<file path="config.mk">
export PLATFORM = ihp-sg13g2
export DESIGN_NAME = bcd_calc_sequencer_flat
export DESIGN_NICKNAME = d
export VERILOG_FILES = /design/src/rtl/bcd_calc_sequencer_if.sv /design/src/rtl/bcd_calc_sequencer.sv /design/src/flat_wrapper.sv
export SDC_FILE = /design/constraint.sdc
export NUM_CORES = 1
export LEC_CHECK = 0
export ABC_AREA = 1
export BUFFER_PORTS_ARGS = -buffer_cell sg13g2_buf_2
export CAP_MARGIN = 20
export CELL_PAD_IN_SITES_DETAIL_PLACEMENT = 0
export CELL_PAD_IN_SITES_GLOBAL_PLACEMENT = 1
export CORE_ASPECT_RATIO = 0.9
export CORE_MARGIN = 25
export CORE_UTILIZATION = 42
export DETAILED_ROUTE_END_ITERATION = 6
export PLACE_DENSITY_LB_ADDON = 0.2
export REMOVE_ABC_BUFFERS = 1
export SYNTH_ARGS = -nofsm -noshare
export SYNTH_HDL_FRONTEND = slang
export SYNTH_SLANG_ARGS = --single-unit
</file>
<file path="constraint.sdc">
create_clock -name clk -period 3 [get_ports clk]
set_input_delay 0.45 -clock clk [delete_from_list [all_inputs] [get_ports clk]]
set_output_delay 0.45 -clock clk [all_outputs]
set_load 0.05 [all_outputs]
</file>
<file path="src/rtl/bcd_calc_sequencer_if.sv">
// bcd_calc_sequencer_if: keypad key handshake between a key source (master) and the sequencer (slave)
interface bcd_calc_sequencer_if;
   logic       key_valid;
   logic [3:0] key_code;
   logic       key_ready;
   modport master (output key_valid, key_code, input key_ready);
   modport slave (input key_valid, key_code, output key_ready);
endinterface

</file>
<file path="src/rtl/bcd_calc_sequencer.sv">
// bcd_calc_sequencer: keypad-driven 2-digit BCD add/subtract sequencer; define BCD_CALC_CHAIN_EN to chain +/- from a result
module bcd_calc_sequencer (
   input  logic                       clk,
   input  logic                       nrst,
   bcd_calc_sequencer_if.slave        key,
   output logic [7:0]                 add_a,
   output logic [7:0]                 add_b,
   output logic                       add_sub,
   input  logic [7:0]                 add_o,
   output logic [7:0]                 result,
   output logic                       result_valid,
   output logic [7:0]                 display
);
   typedef enum logic [1:0] {ENTER_A, ENTER_B, CALC, RESULT} state_t;
   state_t state;
   logic acc, is_dig, is_op, is_eq, is_clr;
   assign key.key_ready = state != CALC;
   assign acc = key.key_valid & key.key_ready;
   assign is_dig = key.key_code <= 4'd9;
   assign is_op = key.key_code == 4'hA || key.key_code == 4'hB;
   assign is_eq = key.key_code == 4'hC;
   assign is_clr = key.key_code == 4'hF;
   // Show the operand being entered, B while the adder runs, then the captured result
   always_comb display = state == ENTER_A ? add_a : state == RESULT ? result : add_b;
   // Sequencer: key decode per state; CALC is a single cycle that captures the adder output
   always_ff @(posedge clk or negedge nrst)
      if (!nrst) begin
         state <= ENTER_A;
         add_a <= 8'h00;
         add_b <= 8'h00;
         add_sub <= 1'b0;
         result <= 8'h00;
         result_valid <= 1'b0;
      end else begin
         result_valid <= 1'b0;
         if (state == CALC) begin
            result <= add_o;
            result_valid <= 1'b1;
            state <= RESULT;
         end else if (acc) begin
            if (is_clr) begin
               state <= ENTER_A;
               add_a <= 8'h00;
               add_b <= 8'h00;
               add_sub <= 1'b0;
               result <= 8'h00;
            end else case (state)
               ENTER_A:
                  if (is_dig) add_a <= {add_a[3:0], key.key_code};
                  else if (is_op) begin
                     add_sub <= key.key_code[0];
                     add_b <= 8'h00;
                     state <= ENTER_B;
                  end else if (is_eq) begin
                     add_sub <= 1'b0;
                     add_b <= 8'h00;
                     state <= CALC;
                  end
               ENTER_B:
                  if (is_dig) add_b <= {add_b[3:0], key.key_code};
                  else if (is_op) add_sub <= key.key_code[0];
                  else if (is_eq) state <= CALC;
               RESULT:
                  if (is_dig) begin
                     add_a <= {4'h0, key.key_code};
                     add_b <= 8'h00;
                     add_sub <= 1'b0;
                     state <= ENTER_A;
                  end
`ifdef BCD_CALC_CHAIN_EN
                  else if (is_op) begin
                     add_a <= result;
                     add_b <= 8'h00;
                     add_sub <= key.key_code[0];
                     state <= ENTER_B;
                  end
`endif
               default: ;
            endcase
         end
      end
endmodule
</file>
<file path="src/flat_wrapper.sv">
// flat-port wrapper written by rule: the top's interface ports become plain ports
module bcd_calc_sequencer_flat 
  (clk, nrst, add_a, add_b, add_sub, add_o, result, result_valid, display, key_key_valid, key_key_code, key_key_ready);
  bcd_calc_sequencer_if key_i ();
  input  logic clk;
  input  logic nrst;
  output logic [7:0] add_a;
  output logic [7:0] add_b;
  output logic add_sub;
  input  logic [7:0] add_o;
  output logic [7:0] result;
  output logic result_valid;
  output logic [7:0] display;
  input wire logic [$bits(key_i.key_valid)-1:0] key_key_valid;
  input wire logic [$bits(key_i.key_code)-1:0] key_key_code;
  output wire logic [$bits(key_i.key_ready)-1:0] key_key_ready;
  assign key_i.key_valid = key_key_valid;
  assign key_i.key_code = key_key_code;
  assign key_key_ready = key_i.key_ready;
  bcd_calc_sequencer u_core (.clk(clk), .nrst(nrst), .key(key_i), .add_a(add_a), .add_b(add_b), .add_sub(add_sub), .add_o(add_o), .result(result), .result_valid(result_valid), .display(display));
endmodule
</file>
Yosys cells after proc, flatten, opt, wreduce, memory -nomap -nowiden. Cells that the tools add are included.

Reductions and logical operators: 12. $lt $le $gt $ge: 1. Bitwise operators: 2. Equality and inequality tests: 19. Mux-type cells: 35.

Operator list (count): 8-bit 2-to-1 mux (14); 8-bit one-hot mux with 3 select lines (1); 2-bit 2-to-1 mux (9); 4-bit == test (second input constant) (4); 8-bit one-hot mux with 2 select lines (1); 3-bit by 1-bit inequality test with 1-bit output (second input constant) (4); 4-bit inequality test (second input constant) (3); 1-bit 2-to-1 mux (8); 8-bit AND reduction (1); 7-bit AND reduction (1); 3-bit inequality test (second input constant) (2); 2-bit one-hot mux with 3 select lines (1); 6-bit AND reduction (1); 5-bit AND reduction (1); 5-bit nonzero test (1); 2-bit == test (second input constant) (2); 4-bit <= comparator (second input constant) (1); 4-bit by 1-bit inequality test with 1-bit output (second input constant) (1); 4-bit by 2-bit inequality test with 1-bit output (second input constant) (1); 2-bit nonzero test (2); 4-bit nonzero test (1); 1-bit one-hot mux with 3 select lines (1); 3-bit nonzero test (1); 2-bit by 1-bit == test with 1-bit output (second input constant) (1); other kinds (6) (6).

Input port bits: 15. Register bits after elaboration: 28. Output and inout bits: 35. Word-level logic and storage cells: 75.

Depth between registers and ports, before layout. Gate-level depths: netlist (run 1).

Depth in word-level cells: 8. Gate-level depth with buffers: 10. Depth with buffers taken out: 9.

Least setup slack after synthesis (run 1). OpenSTA, ideal clock, no wires.

Path kind: flip-flop to output port. From: register u_core.state[0]. To: output display[0]. Cell stages (with the launch flop): 5. Slack: 1.614 ns. Path buffers: 0. Arrival time: 0.936 ns. Cell sequence: dfrbpq_1 > nand2_1 > inv_1 > nor2_1 > o21ai_1.

Cells in the longest elaborated chain, start to end: 3. Elaborated cells between the ends (all ways): 4. Classes of those cells: 1 x eq/ne; 2 x mux; 1 x reduce/logical.

RTL lines: start: declaration (RTL line bcd_calc_sequencer.sv:15) `state_t state;`; start signal: assignment (RTL line bcd_calc_sequencer.sv:28) `state <= ENTER_A;`; start signal: assignment (RTL line bcd_calc_sequencer.sv:39) `state <= RESULT;`; start signal: assignment (RTL line bcd_calc_sequencer.sv:42) `state <= ENTER_A;`; 2-bit == test (RTL line bcd_calc_sequencer.sv:24) `always_comb display = state == ENTER_A ? add_a : state == RESULT ? result : add_b;`; 8-bit 2-to-1 mux (RTL line bcd_calc_sequencer.sv:24); 8-bit 2-to-1 mux (*) (RTL line bcd_calc_sequencer.sv:24); end: declaration (RTL line flat_wrapper.sv:13) `output logic [7:0] display;`.

Mark *: on every way between the ends. The rest lies on a longest branch, timed or not.

Worst setup path after layout (run 1).
From: register u_core.state[1]. To: output display[2].

The elaborated chain is that of the path after synthesis.

==> impl_metrics.ini, run 1 <==
[layout]
final_common_cell = nand2_1
nFillCells = 407
drive_above_1_share = 0.268
area_delta_synth_final_pct = 19.2
num_antenna_cells = 0
nets = 278
final_cell_mix = nand2_1, buf_2, dfrbpq_1, o21ai_1, inv_1

[critical_path]
cp_top_family = simple AND/OR/NAND/NOR gates
cpPeakStageDelay_ns = 0.29
cp.required_ns = 2.55
crit_path_start_kind = register
cpMaxStageDelayCell = nor2_1
path_cells = inv_2 > nand2_1 > inv_1 > nor2_1 > o21ai_1 > buf_2
cp-end-kind = primary output
critical_path_class = register to primary output
critPathMaxFanout = 8
crit_buf_inv = 3
arrival_ns = 1.23

[detailed_routing]
route.detailed.drc = 0
metal3WireLength_um = 2940
wl_per_cell_um = 24.5
routed-via-count = 1402
viasPerCell = 5.37
antenna_left = 0
routed_wl_um = 6390
drt-pass1-iter-count = 4
drtIter0Drc = 66
wl_metal2_um = 3430
route.metal4.wl_um = 14

[die]
die_w_um = 136
io_pins = 50
start_util = 0.432
die_y_um = 127
coreArea_mm2 = 0.00646
row_count = 20
tap_cells = 0
die_area_mm2 = 0.0173

[timing]
maxSlewViolCount = 0
setup_viol = 0
hold_viol = 0
timing.fmax_ghz = 0.594
fanout_violations = 0
tightest_slew_ns = 0.365
fin_skew_ns = 0.00446
maxSlewHeadroom = 0.854
fin_crit_ns = 1.68
tns_ns = 0
rsz0062_at_grt = no
finalCritPeriodShare = 0.561

[run]
timing.max_cap.violations = 0

[cts]
clock_latency_ns = 0.20
clock_sinks = 28
cts_root_buffer = buf_4
hold_buffers = 0
cts_max_path_buffers = 2
numCtsBuffers = 5
ctsResizeCount = 0
postCtsSetupBuffers = 0
clk_pin_slew_ns = 0.05
cts_tree = built
htree_levels = 2

[synth]
yosysWarnings = 1
ys_types = 19
synthCells = 200
syn_avg_cell_area_um2 = 14.0
syn_area_mm2 = 0.00279
synth-seq-area-share = 0.491
synth_seq_cells = 28

[global_route]
grt_pass1_wl_um = 10000
grt_max_degree = 9
antenna_found_initial = 0
grt_overflow = 0
grtUsageTotal = 0.0528
grt_pass1_vias = 1515

[status]
status = finished, final reports clean

[pwr]
leakagePower_nw = 206
power_mw = 1.84
pwr_density_cell_mw_per_mm2 = 554
ir_drop_v = 0.00471

[placed_design]
dp_hpwl_um = 5270
portBuffers = 49
place_congestion = 0.502

[hold_path]
worst_hold_path_type = register to register
==> metal layers <==
metal   track usage  part of all wire  vias to the layer above
Metal5            0                 0                        -
Metal4            0            0.0022                        0
Metal3       0.0890              0.46                        4
Metal2        0.126              0.54                      609
Metal1            -                 -                      789
==> final timing paths <==
check | startpoint | to | slack (ns) | cells after the start
hold / removal | u_core.add_sub$_DFFE_PN0P_ | u_core.add_sub$_DFFE_PN0P_ | 0.30 | 2
max in group asynchronous | nrst | u_core.add_b[7]$_DFFE_PN0P_ | 2.07 | 3
setup reg to reg | u_core.state[0]$_DFFE_PN0P_ | u_core.add_b[5]$_DFFE_PN0P_ | 1.78 | 6
hold reg to reg | u_core.add_sub$_DFFE_PN0P_ | u_core.add_sub$_DFFE_PN0P_ | 0.30 | 2
setup / recovery | u_core.state[1]$_DFFE_PN0P_ | display[2] | 1.32 | 6
min in group asynchronous | nrst | u_core.result[0]$_DFFE_PN0P_ | 0.43 | 1
==> cells by family (layout without fill, tap and decap cells) <==
| logic type | Yosys count | count (layout) | share of synthesized area |
|---|---|---|---|
| AOI/OAI and AO/OA | 43 | 43 | 0.145 |
| buffers and inverters | 32 | 93 | 0.0786 |
| DFF | 28 | 28 | 0.491 |
| and+or+nand+nor | 97 | 97 | 0.285 |
==> tightest hold or removal path, delay by kind of cell (launching register included) <==
kind	cells	cell delay (ns)
and+or+nand+nor	2	0.08
DFF	1	0.19
==> power breakdown <==
group / internal (mW) / switching (mW)
Combinational: 0.237 / 0.662
Sequential: 0.722 / 0.0851
Clock: 0.0617 / 0.0744
Total: 1.02 / 0.821
==> metrics by stage <==
| step | utilization | setup slack (ns) | instances | hold slack, ns | cell area (um2) |
|---|---|---|---|---|---|
| after CTS | 0.515 | 1.30 | 261 | 0.299 | 3330 |
| final | 0.515 | 1.32 | 261 | 0.296 | 3330 |
| after global routing | 0.515 | 1.15 | 261 | 0.323 | 3330 |
| after detailed placement | 0.504 | 1.35 | 256 | 0.285 | 3260 |
| after floorplan | - | 1.55 | 196 | 0.339 | 2730 |
| after global placement | 0.504 | 1.38 | 256 | 0.281 | 3260 |
==> sequential cells by signal, indices dropped and copies added, names as in the netlist <==
register and cells:
u_core.add_b 8, u_core.add_a 8, u_core.add_sub 1, u_core.result_valid 1, u_core.result 8, u_core.state 2
==> synthesized netlist by cell type (all sizes together) <==
cell | count | area, um2
a21oi | 7 | 63.5
a22oi | 9 | 97.6
buf | 4 | 61.7
dfrbpq | 28 | 1370
inv | 28 | 158
nand2 | 56 | 428
nand2b | 1 | 9.07
nand3 | 14 | 127
nor2 | 19 | 156
nor2b | 4 | 39.9
nor3 | 3 | 34.5
o21ai | 27 | 245
==> final cells by class <==
type	count	area (um2)	area share
clock buffers	5	72.6	0.0218
multi-input cells	140	1200	0.361
repair buffers	60	524	0.158
inverters	28	158	0.0474
flip-flops and latches	28	1370	0.412
(Power assumes the default switching activity.)
==> run 2: changes to the inputs <==
--- a/config.mk
+++ b/config.mk
@@ -12,7 +12,7 @@
 export CELL_PAD_IN_SITES_GLOBAL_PLACEMENT = 1
 export CORE_ASPECT_RATIO = 0.9
 export CORE_MARGIN = 25
-export CORE_UTILIZATION = 42
+export CORE_UTILIZATION = 36
 export DETAILED_ROUTE_END_ITERATION = 6
 export PLACE_DENSITY_LB_ADDON = 0.2
 export REMOVE_ABC_BUFFERS = 1
==> constraint.sdc (replaced) <==
create_clock -name clk -period 1.4 [get_ports clk]
set_input_delay 0.21 -clock clk [delete_from_list [all_inputs] [get_ports clk]]
set_output_delay 0.21 -clock clk [all_outputs]
set_load 0.05 [all_outputs]
==> run 2 against run 1 <==
- first-iteration DRC count up 48%
- total power rose by 120%
- die area increased by 10%
- clock power grew 110%
- cell count up 1.1%
- via count grew 4.9%
==> impl_metrics.ini, run 2 (synthesized netlist as in run 1, its figures left out) <==
[timing]
rsz0062_at_grt = no
timing.fmax_ghz = 0.766
maxSlewViolCount = 0
fin_skew_ns = 0.00780
setup_viol = 0
hold_viol = 0
fin_crit_ns = 1.30
tns_ns = 0
finalCritPeriodShare = 0.932
fanout_violations = 0
tightest_slew_ns = 0.354
maxSlewHeadroom = 0.859
holdWs_ns = 0.186

[detailed_routing]
drt-pass1-iter-count = 4
viasPerCell = 5.57
antenna_left = 0
wl_per_cell_um = 25.3
routed-via-count = 1470
routed_wl_um = 6680
route.detailed.drc = 0
drtIter0Drc = 98

[die]
coreArea_mm2 = 0.00732
die_area_mm2 = 0.0191
die_w_um = 143
tap_cells = 0
start_util = 0.382
io_pins = 50
die_y_um = 134
row_count = 21

[pwr]
ir_drop_v = 0.0125
leakagePower_nw = 256
power_mw = 4.00
pwr_density_cell_mw_per_mm2 = 1190

[cts]
cts_tree = built
htree_levels = 2
cts_root_buffer = buf_4
numCtsBuffers = 5
clk_pin_slew_ns = 0.04
clock_sinks = 28
hold_buffers = 0
clock_latency_ns = 0.20
postCtsSetupBuffers = 0
cts_max_path_buffers = 2

[hold_path]
hp-start = add_o[5]
whs_endpoint = u_core.result[5]$_DFFE_PN0P_
worst_hold_path_type = input port to register
holdPathStages = 3

[critical_path]
worstRegToRegCells = 8
ff2ff_setup_slack_ns = 0.17
r2r-start = u_core.state[1]$_DFFE_PN0P_
arrival_ns = 1.09
critPathMaxFanout = 8
cp-end-kind = primary output
critical_path_class = register to primary output
cp.required_ns = 1.19
startpoint = u_core.state[1]$_DFFE_PN0P_
crit_path_start_kind = register
r2r_end = u_core.add_a[6]$_DFFE_PN0P_

[layout]
top_regs = u_core.add_a x8, u_core.add_b x8, u_core.result x8
stdcell_area_mm2 = 0.00336
nets = 281
multi_input_area_mm2 = 0.00120
num_antenna_cells = 0
area_delta_synth_final_pct = 20.5
final_cell_mix = nand2_1, buf_2, o21ai_1, dfrbpq_1, inv_1
drive_above_1_share = 0.280
nFillCells = 479
final-seq-area_mm2 = 0.00137

[global_route]
grt_max_degree = 9
antenna_found_initial = 0
grtUsageTotal = 0.0494
grt_overflow = 0
grt_pass1_wl_um = 10200
grt_pass1_vias = 1572

[placed_design]
dp_hpwl_um = 5520
placed_area_mm2 = 0.00328
portBuffers = 49
place_congestion = 0.521

[status]
status = finished, final reports clean

[run]
timing.max_cap.violations = 0
==> run 2: cell type report <==
| class | instances | area share |
|---|---|---|
| timing repair buffer | 63 | 0.165 |
| sequential | 28 | 0.408 |
| multi-input combinational | 140 | 0.358 |
| inverter | 28 | 0.0469 |
| clock buffer | 5 | 0.0216 |
==> run 2: through the flow <==
step                setup slack, ns  utilization  cells
floorplan                     0.189            -    196
global placement              0.154        0.449    260
detailed placement           0.0890        0.449    260
CTS                          0.0692        0.459    264
global route                0.00644        0.460    264
finish                       0.0952        0.460    264
==> run 2: worst max-delay path by stage <==
stage,to,slack [ns]
2_1_floorplan,u_core.add_a[0]$_DFFE_PN0P_,0.19
3_3_place_gp,u_core.add_b[3]$_DFFE_PN0P_,0.15
3_5_place_dp,u_core.add_b[2]$_DFFE_PN0P_,0.09
4_1_cts,display[1],0.07
5_1_grt,display[3],0.006
6_report,display[0],0.1
==> run 2: report_power, final <==
| part | switching, mW | total, mW | internal, mW |
|---|---|---|---|
| Combinational | 1.44 | 1.97 | 0.528 |
| Sequential | 0.190 | 1.74 | 1.55 |
| Clock | 0.158 | 0.291 | 0.132 |
| Total | 1.79 | 4.00 | 2.21 |
==> run 2: per-layer routing <==
layer	part of all wire	vias to the layer above	GRT usage	wire, um
Metal1	-	800	-	-
Metal5	0	-	0	0
Metal2	0.50	662	0.113	3360
Metal3	0.49	8	0.0864	3290
Metal4	0.0048	0	0	32
==> run 2: worst max-delay path, cell delays in order, from the launching register on <==
cell,delay (ns)
dfrbpq_1,0.25
inv_2,0.06
nand2_1,0.09
inv_1,0.08
nor2_2,0.18
o21ai_1,0.09
buf_2,0.15
==> run 2: timing repair <==
item | in CTS | in global routing
gates resized for setup | 3 | 2
pin swaps | 0 | 1
endpoints found under the setup margin | 1 | 7
==> run 3: changes to the inputs <==
--- a/config.mk
+++ b/config.mk
@@ -16,6 +16,7 @@
 export DETAILED_ROUTE_END_ITERATION = 6
 export PLACE_DENSITY_LB_ADDON = 0.2
 export REMOVE_ABC_BUFFERS = 1
+export SETUP_SLACK_MARGIN = 0.15
 export SYNTH_ARGS = -nofsm -noshare
 export SYNTH_HDL_FRONTEND = slang
 export SYNTH_SLANG_ARGS = --single-unit
==> run 3 against run 2 <==
- sequential power about the same
- highest routed layer unchanged
- count of clock-buffer cells in the layout unchanged
- largest cell class unchanged
- largest power group unchanged
- total power up 3.2%
- fmax up 10%
- first-iteration DRC count up 10%
- combinational power up 7%
- sequential share of layout area down 1.2 points
- worst hold slack worse by 0.0013 ns
- sequential cell count unchanged
- wire length up 1.1%
==> impl_metrics.ini, run 3 (synthesized netlist as in run 1, its figures left out) <==
[hold_path]
worst_hold_path_type = input port to register

[timing]
finalCritPeriodShare = 0.847
maxSlewViolCount = 0
setup_viol = 0
fin_skew_ns = 0.00623
timing.fmax_ghz = 0.843
rsz0062_at_grt = yes
tns_ns = 0
fin_crit_ns = 1.19
fanout_violations = 0
fin_ws_ns = 0.214
tightest_slew_ns = 0.351
maxSlewHeadroom = 0.860
hold_viol = 0

[cts]
numCtsBuffers = 5
cts_root_buffer = buf_4
clk_pin_slew_ns = 0.05
clock_sinks = 28
cts_max_path_buffers = 2
htree_levels = 2
clock_latency_ns = 0.20
cts_tree = built

[global_route]
grt_max_degree = 9
grtUsageTotal = 0.0494
grt_pass1_vias = 1581
antenna_found_initial = 0
grt_overflow = 0
grt_pass1_wl_um = 10300

[placed_design]
portBuffers = 49
dp_hpwl_um = 5520
dpl.cell_count = 260
place_congestion = 0.521
dpl_worst_slack_ns = 0.0890
placed_area_mm2 = 0.00328

[die]
row_count = 21
die_w_um = 143
coreArea_mm2 = 0.00732
tap_cells = 0
die_y_um = 134
die_area_mm2 = 0.0191
start_util = 0.382
io_pins = 50

[pwr]
clock_power_share = 0.070
ir_drop_v = 0.0126
power_mw = 4.13
p_switching_mw = 1.81
p_int_mw = 2.32
switching_share = 0.438
leakagePower_nw = 252
pwr_density_cell_mw_per_mm2 = 1190
p_comb_frac = 0.508
p_seq_frac = 0.422

[layout]
final_common_cell = buf_2
drive_above_1_share = 0.300
instances_no_fill = 270
area_delta_synth_final_pct = 24.4
num_antenna_cells = 0
top_regs = u_core.add_a x8, u_core.add_b x8, u_core.result x8
final_cell_mix = buf_2, nand2_1, o21ai_1, dfrbpq_1, inv_1
stdcell_area_mm2 = 0.00347
nets = 287

[critical_path]
cp.required_ns = 1.46
crit_path_start_kind = register
arrival_ns = 1.24
critical_path_class = register to register
critPathMaxFanout = 8
cp-end-kind = register

[detailed_routing]
drt-pass1-iter-count = 4
drtIter0Drc = 108
route.detailed.drc = 0
antenna_left = 0
routed-via-count = 1503
routed_wl_um = 6750
wl_per_cell_um = 25.0
viasPerCell = 5.57

[status]
status = finished, final reports clean

[run]
timing.max_cap.violations = 0
[run 3: cell count changes in the layout (fill, tap and decap cells not counted)]
cell	delta
buf_1	+2
buf_4	+1
nand2_1	-1
inv_1	-1
dfrbpq_2	+1
dfrbpq_1	-1
inv_4	+1
nand2_2	+1
buf_8	+3
[run 3: path summary, 6_finish.rpt]
kind / from / slack, ns / end / depth (start not counted)
worst max-delay path: u_core.state[1]$_DFFE_PN0P_ / 0.21 / u_core.add_a[6]$_DFFE_PN0P_ / 8
worst max register to register: u_core.state[1]$_DFFE_PN0P_ / 0.21 / u_core.add_a[6]$_DFFE_PN0P_ / 8
worst min-delay path: add_o[5] / 0.18 / u_core.result[5]$_DFFE_PN0P_ / 3
min in group asynchronous: nrst / 0.27 / u_core.add_sub$_DFFE_PN0P_ / 1
max in group asynchronous: nrst / 0.85 / u_core.add_b[6]$_DFFE_PN0P_ / 2
worst min register to register: u_core.add_sub$_DFFE_PN0P_ / 0.30 / u_core.add_sub$_DFFE_PN0P_ / 2
[run 3: power groups by stage]
stage,Clock (mW),Combinational (mW),Sequential [mW]
floorplan,0,0.856,2.19
finish,0.289,2.10,1.74
detailed placement,0,1.98,1.76
CTS,0.299,2.02,1.75
global route,0.326,2.27,1.79
global placement,0,1.98,1.75
[run 3: final cells by class]
| cell class | count | area [um2] |
|---|---|---|
| fill | 472 | 3840 |
| sequential | 28 | 1380 |
| multi-input combinational | 140 | 1210 |
| timing repair buffer | 69 | 655 |
| inverter | 28 | 163 |
| clock buffer | 5 | 72.6 |
[run 3: critical path, cell delays in order (launching register included)]
cell      delay (ns)
dfrbpq_2        0.22
inv_4           0.04
nor2_2          0.04
buf_2           0.10
nor2_1          0.12
nor2b_2         0.15
o21ai_1         0.11
buf_2           0.15
o21ai_1         0.11
[run 3: per-layer routing]
| layer | routed length, um | global-route usage | up-vias |
|---|---|---|---|
| Metal1 | - | - | 811 |
| Metal5 | 0 | 0 | - |
| Metal3 | 3280 | 0.0864 | 20 |
| Metal4 | 68 | 0 | 0 |
| Metal2 | 3400 | 0.114 | 672 |
[run 3: repair_timing]
action                                  in CTS  in global routing
endpoints found under the setup margin       8                 16
hold buffers                                 0                  0
cloned                                       0                  0
resized for setup                            7                 12
setup buffers                                1                  4
pin swaps                                    2                  4
[run 3: metrics by stage]
step                hold slack, ns   util
floorplan                    0.307      -
global placement             0.278  0.449
detailed placement           0.284  0.449
CTS                          0.178  0.463
global route                 0.180  0.475
finish                       0.184  0.475
